`src/rtl/fp_pipe_issue_ctrl.sv`:
```
// Issue/collect control for a 3-stage FP unit: one op/cycle issue, RAW hazard block, shadow dest tracking.
// Latency issue->wb_valid is 3 cycles; wb_ready=0 with a result waiting freezes the unit and blocks issue.
module fp_pipe_issue_ctrl #(
  parameter int STAGES = 3,
  parameter int RD_W   = 5,
  parameter int DATA_W = 32
) (
  input  logic              clk,
  input  logic              rst,
  input  logic              req_valid,
  output logic              req_ready,
  input  logic [RD_W-1:0]   req_rd,
  input  logic              req_fp_wr,
  input  logic              req_int_wr,
  input  logic [RD_W-1:0]   req_rs1,
  input  logic [RD_W-1:0]   req_rs2,
  input  logic              req_src_fp,
  input  logic              flush,
  output logic              p_start,
  output logic              unit_en,
  output logic [2:0]        unit_clear,
  input  logic              p_result,
  input  logic [DATA_W-1:0] unit_sum,
  output logic              wb_valid,
  input  logic              wb_ready,
  output logic [RD_W-1:0]   wb_rd,
  output logic [DATA_W-1:0] wb_data,
  output logic              wb_fp_write,
  output logic              wb_int_write,
  output logic [1:0]        inflight_cnt,
  output logic              proto_err
);

  localparam int LAST = STAGES - 1;

  typedef struct packed {
    logic            vld;
    logic [RD_W-1:0] rd;
    logic            fp_wr;
    logic            int_wr;
  } shd_t;

  shd_t              shd_q [STAGES];
  shd_t              shd_d [STAGES];
  logic              proto_err_q;
  logic              proto_err_d;
  logic [STAGES-1:0] hit;
  logic              hazard;
  logic [1:0]        cnt;

  // Output stage holding a result nobody will take freezes the whole unit.
  assign unit_en    = ~(shd_q[LAST].vld & ~wb_ready) & ~rst;
  assign unit_clear = {3{flush | rst}};

  // No bypass: a source matching any live destination waits until it has retired.
  always_comb begin
    hit = '0;
    for (int i = 0; i < STAGES; i++) begin
      if (shd_q[i].vld && (shd_q[i].rd == req_rs1 || shd_q[i].rd == req_rs2)) begin
        hit[i] = req_src_fp ? shd_q[i].fp_wr
                            : (shd_q[i].int_wr && (shd_q[i].rd != '0));
      end
    end
  end

  assign hazard    = |hit;
  assign req_ready = unit_en & ~hazard & ~flush & ~rst;
  assign p_start   = req_valid & req_ready;

  assign wb_valid     = shd_q[LAST].vld & ~flush & ~rst;
  assign wb_rd        = shd_q[LAST].rd;
  assign wb_fp_write  = shd_q[LAST].fp_wr;
  assign wb_int_write = shd_q[LAST].int_wr;
  assign wb_data      = unit_sum;

  always_comb begin
    shd_d = shd_q;
    if (flush) begin
      for (int i = 0; i < STAGES; i++) begin
        shd_d[i] = '0;
      end
    end else if (unit_en) begin
      shd_d[0] = p_start ? shd_t'{vld: 1'b1, rd: req_rd, fp_wr: req_fp_wr, int_wr: req_int_wr}
                         : shd_t'('0);
      for (int i = 1; i < STAGES; i++) begin
        shd_d[i] = shd_q[i-1];
      end
    end
  end

  // Unit's output valid must track our stage-2 shadow whenever it is not being cleared.
  always_comb begin
    proto_err_d = proto_err_q | (~flush & (p_result ^ shd_q[LAST].vld));
  end

  always_comb begin
    cnt = '0;
    for (int i = 0; i < STAGES; i++) begin
      cnt = cnt + 2'(shd_q[i].vld);
    end
  end

  assign inflight_cnt = cnt;
  assign proto_err    = proto_err_q;

  always_ff @(posedge clk) begin
    if (rst) begin
      for (int i = 0; i < STAGES; i++) begin
        shd_q[i] <= '0;
      end
      proto_err_q <= 1'b0;
    end else begin
      shd_q       <= shd_d;
      proto_err_q <= proto_err_d;
    end
  end

endmodule

```
`config.mk`:
```
export PLATFORM = ihp-sg13g2
export DESIGN_NAME = fp_pipe_issue_ctrl
export DESIGN_NICKNAME = d
export VERILOG_FILES = /design/src/rtl/fp_pipe_issue_ctrl.sv
export SDC_FILE = /design/constraint.sdc
export NUM_CORES = 1
export LEC_CHECK = 0
export BUFFER_PORTS_ARGS = -buffer_cell sg13g2_buf_1
export CAP_MARGIN = 0
export CELL_PAD_IN_SITES_DETAIL_PLACEMENT = 0
export CELL_PAD_IN_SITES_GLOBAL_PLACEMENT = 1
export CORE_MARGIN = 20
export CORE_UTILIZATION = 30
export DETAILED_ROUTE_END_ITERATION = 6
export PLACE_DENSITY = 0.83
export SYNTH_ARGS = -nofsm -noshare
export SYNTH_HDL_FRONTEND = slang
export SYNTH_SLANG_ARGS = --single-unit
```
`constraint.sdc`:
```
create_clock -name clk -period 1.1 [get_ports clk]
set_input_delay 0.11 -clock clk [delete_from_list [all_inputs] [get_ports clk]]
set_output_delay 0.11 -clock clk [all_outputs]
set_load 0.05 [all_outputs]
```
After elaboration in Yosys (flattened, before gate mapping)
Index checks and enable logic that the tools add are counted.

Add/subtract/negate cells: 2. Equal/unequal tests: 6. Multiplexer cells: 7. Bitwise logic cells: 17. Reduce and logical (&&, ||, !) cells: 14.

Operators with widths (number): equality test 5 bit (6); nonzero test 5 bit (3); AND 1 bit (9); 2-to-1 mux 8 bit (1); logical AND 1 bit (6); 2-to-1 mux 1 bit (6); inverter 1 bit (5); logical OR 1 bit (3); OR reduction 3 bit (1); adder 1 x 1 -> 2 bit (1); adder 2 x 1 -> 2 bit (1); bitwise OR 1 bit (2); OR reduction 2 bit (1); bitwise XOR 1 bit (1).

Register bits: 25. Input port bits: 56. Output and inout port bits: 49.

Logic depth before layout (Yosys ltp)
Depth after elaboration: 11. Mapped depth: 6. Depth with buffers taken out: 6.

Least setup slack after synthesis
No wires, ideal clock.

Path kind: flip-flop to flip-flop. Start: register shd_q[7] (netlist name). End: register shd_q[16] (netlist name). Library setup time: 0.121 ns. Data arrival time: 1.639 ns. Data required time: 0.979 ns. Slack: -0.660 ns. Cell stages (with the launch flop): 7. Buffers on the path: 0. Cells stage by stage: dfrbpq_1 inv_2 nor2_2 nor2_1 nand3_1 nor4_2 a21o_1.

Elaborated cells between the ends (all ways): 12.

RTL lines: start: declaration (RTL line 43) `shd_t shd_q [STAGES];`; start signal: indexed assignment (RTL line 109) `shd_q[i] <= '0;`; start signal: assignment (RTL line 113) `shd_q <= shd_d;`; AND 1 bit (RTL line 52) `assign unit_en = ~(shd_q[LAST].vld & ~wb_ready) & ~rst;`; inverter 1 bit (RTL line 52); AND 1 bit (RTL line 52); named net unit_en (RTL line 20) `output logic unit_en,`; AND 1 bit (3 in a row) (RTL line 67) `assign req_ready = unit_en & ~hazard & ~flush & ~rst;`; AND 1 bit (RTL line 68) `assign p_start = req_valid & req_ready;`; named net p_start (RTL line 19) `output logic p_start,`; 2-to-1 mux 8 bit (RTL line 83) `shd_d[0] = p_start ? shd_t'{vld: 1'b1, rd: req_rd, fp_wr: req_fp_wr, int_wr: req_int_wr}`.

The timed path passes the listed nets, and every way through them passes these cells. A chain may end at the register's enable or synchronous reset.

Worst setup path in the final report
Start: register shd_q, in the netlist wb_rd[0]. End: output port p_start.

Longest elaborated chain between the ends: 10. Elaborated cells between the ends (all ways): 14.

RTL lines: nonzero test 5 bit / equality test 5 bit (equally long branches) (RTL line 61, 59); logical AND 1 bit / logical OR 1 bit (equally long branches) (RTL line 61, 59); 2-to-1 mux 1 bit / logical AND 1 bit (equally long branches) (RTL line 60, 59); 2-to-1 mux 1 bit (*) (RTL line 59) `if (shd_q[i].vld && (shd_q[i].rd == req_rs1 || shd_q[i].rd == req_rs2)) begin`; OR reduction 3 bit (*) (RTL line 66) `assign hazard = |hit;`; inverter 1 bit (*) (RTL line 67); AND 1 bit (*) (3 in a row) (RTL line 67); AND 1 bit (*) (RTL line 68); end: declaration (RTL line 19).

Mark *: on every way between the ends. The rest lies on a longest branch, timed or not.

==> reports/results.tsv <==
stage	metric	value	unit
status	run status	finished with violations	
status	violated checks	setup timing	
worst_hold_path	worst hold endpoint	proto_err	
setup_path	slowest library cell on the worst path	dfrbpq_2	
logic_synthesis	xor/xnor share of the synthesized area	16.1	%
sta	max-fanout violation count	0	
routing	vias per inst	5.18	
grt	via count of the first global-routing pass	1624	
placed_design	hpwl dp	5790	µm
grt	global route overflow	0	
layout	# nets final	350	
sta	period utilisation layout	128	%
pwr	peak supply drop	2.88	mV
sta	final hold viol count	0	
routing	total detailed-routing wirelength	6900	µm
logic_synthesis	dominant cells by area after synthesis	dfrbpq_1, buf_1, xor2_1	
setup_path	Crit. End Element	primary output	
grt	Total GRT Usage	4.86	%
floorplan	Die Width	140	µm
logic_synthesis	cells after synthesis	208	
logic_synthesis	Compound-Gate Fraction of Synth Area	11.2	%
layout	area occupied by multi-input gates	1440	µm²
floorplan	Starting Density	31.7	%
cts	CTS H-tree lvls	2	
cts	Max Buffers Root-to-Sink	2	
logic_synthesis	Synth area leader	dfrbpq_1	
logic_synthesis	Synth top area share	41.2	%
routing	final antenna-violating net count	0	
worst_hold_path	Min-Delay Path Class	input port to register	
logic_synthesis	Top FF cell, synth	dfrbpq_1	
setup_path	WS Path Type	register to primary output	
sta	Clock Skew	0.00131	ns
pwr	Power Density	489	nW/µm²
sta	Slew Limit Fails	0	
setup_path	max incr delay on CP	0.21	ns
layout	diodes inserted	0	
logic_synthesis	register area share after synthesis	41.2	%
cts	Clk pin slew, worst setup/hold paths	0.05	ns
logic_synthesis	synth cell count leaders	buf_1, nand2_1, dfrbpq_1, a21oi_1, xor2_1	
logic_synthesis	multiplexer area fraction after synthesis	0	%
logic_synthesis	number of synthesis warnings	1	
floorplan	die extent in y	140	µm
floorplan	IO Count	105	
cts	clock sink count	25	
routing	1st-iter DRT viols	55	
routing	# DRC	0	
sta	Slew HR	90.5	%
cts	root buffer cell	buf_4	
grt	first-pass GRT wire length	10400	µm
pwr	Leakage	362	nW
floorplan	die area	19500	µm²
floorplan	std cell rows	25	
sta	RSZ-0062 raised after global routing	true	
grt	largest net degree at the start of global routing	9	
sta	final setup vio count	10	
placed_design	routability cong.	0.502	
pwr	total power	1.83	mW
setup_path	Crit path required time	0.99	ns
job	Max Cap Viol	0	
routing	Vias	1527	
setup_path	FF-to-FF End	shd_q[18]	
sta	worst setup margin	-0.303	ns
logic_synthesis	Synth Area per Inst	14.3	µm²
layout	Fillers	626	
setup_path	CP Max Fanout	4	
worst_hold_path	hold path depth	2	
setup_path	crit path DAT	1.29	ns
grt	initial antenna violation count	0	
routing	Initial DRT Pass Iterations	4	
setup_path	CP cell instances	or4_1 -> o21ai_1 -> a221oi_1 -> buf_2 -> nor4_2 -> buf_2 -> buf_8	
worst_hold_path	Hold Crit Start	rst	
floorplan	TAP cells	0	
cts	TritonCTS clock tree	built	
logic_synthesis	synthesized area	2970	µm²
placed_design	Buffers on Ports	40	
setup_path	most used cell, CP	buf_2	
layout	Seq. cell area	1240	µm²
setup_path	reg2reg path depth	8	
logic_synthesis	most common cell in the synthesized netlist	buf_1	
logic_synthesis	largest family of logic cells by synthesized area	simple AND/OR/NAND/NOR gates	
setup_path	Reg2Reg Setup Slack	-0.22	ns
logic_synthesis	count of different cell masters after synthesis	24	
layout	layout cell share with drive strength beyond 1	9.49	%
cts	CTS buffer count	5	
sta	post-layout min period	1.40	ns
sta	Worst Tran Pin Value	0.239	ns
sta	max frequency	713	MHz
logic_synthesis	synthesized flop and latch total	25	
setup_path	crit path launch type	register	
sta	Hold WS	0.0720	ns
floorplan	core footprint	9390	µm²
cts	CTS Hold Buffers Added	0	
layout	Syn-to-layout area delta	26.0	%
setup_path	Reg2Reg Launch Point	wb_rd[0]	
routing	WL per Instance	23.4	µm
logic_synthesis	simple-gate area share of the yosys netlist	19.8	%
cts	Clk Latency, worst-skew pair	0.20	ns
[layout by cell type, fill, tap and decap left out, types with 2 or more instances in the layout]
master,synthesis,layout
buf_1,43,89
nand2_1,32,32
tiehi,1,25
xor2_1,19,19
a21oi_1,19,19
dfrbpq_1,25,19
xnor2_1,14,14
nand3_1,9,9
a21o_1,8,8
inv_1,4,7
and2_1,7,7
buf_4,0,7
dfrbpq_2,0,6
nor3_1,6,5
buf_2,0,5
nor4_2,1,4
nand2b_1,3,3
nor2_1,4,3
nor2_2,1,2
a221oi_1,2,2
o21ai_1,2,2
buf_8,0,2
[sequential cells by signal, summed over array words and instances, names as in the netlist]
name / flops
proto_err: 1
shd_q: 17
wb_fp_write: 1
wb_int_write: 1
wb_rd: 5
[worst max-delay path: cells and delay by family (launching register included)]
family / cells / cell delay, ns
AND/OR/NAND/NOR: 2 / 0.36
buffers and inverters: 3 / 0.33
flip-flops: 1 / 0.21
AO/OA/AOI/OAI: 2 / 0.20
[through the flow]
step	setup TNS (ns)	utilization, %	setup WS, ns	instance area [µm²]	cells
after floorplan	-4.30	-	-0.474	3150	232
after global placement	-0.751	38.3	-0.0963	3590	285
after detailed placement	-1.11	38.3	-0.119	3590	285
after CTS	-1.93	39.5	-0.294	3710	294
after global routing	-2.84	39.9	-0.392	3740	295
final	-2.04	39.9	-0.303	3740	295
[per-layer routing]
metal | vias to the layer above | wire length, µm | track usage (%)
Metal1 | 820 | - | -
Metal2 | 676 | 3810 | 12.2
Metal3 | 31 | 2960 | 7.63
Metal4 | 0 | 138 | 0.240
Metal5 | - | 0 | 0
[what timing repair did]
| item | 4_1_cts | 5_1_grt |
|---|---|---|
| setup buffers | 2 | 2 |
| pin swaps | 1 | 3 |
| gates cloned | 0 | 0 |
| setup endpoints to repair | 11 | 10 |
| gates resized for setup | 6 | 4 |
[worst max path at each step]
stage / from / end / slack [ns] / cells past startpoint
after CTS: wb_rd[0] / p_start / -0.29 / 7
final: wb_rd[0] / p_start / -0.30 / 7
after floorplan: shd_q[7] / shd_q[16] / -0.47 / 6
after global placement: wb_rd[0] / req_ready / -0.1 / 7
after global routing: wb_rd[0] / p_start / -0.39 / 7
after detailed placement: wb_rd[0] / shd_q[22] / -0.12 / 7
[cell families (layout without fill, tap and decap cells)]
family / Yosys count / in the layout
compound gates: 32 / 32
other cells: 1 / 25
xor+xnor: 33 / 33
flops: 25 / 25
buf+inv: 48 / 111
simple gates: 69 / 69
[where the power goes]
group	internal, mW	switching (mW)
combinational	0.0828	0.113
sequential	1.25	0.0117
clock	0.176	0.200
[area by class of cell]
class	instances	area share, %
multi-input combinational	134	38.5
clock buffer	5	1.94
sequential	25	33.0
timing repair buffer	98	20.5
clock inverter	3	0.436
inverter	5	0.775
tie	25	4.84
No activity file was read; power rests on OpenSTA's default activity.
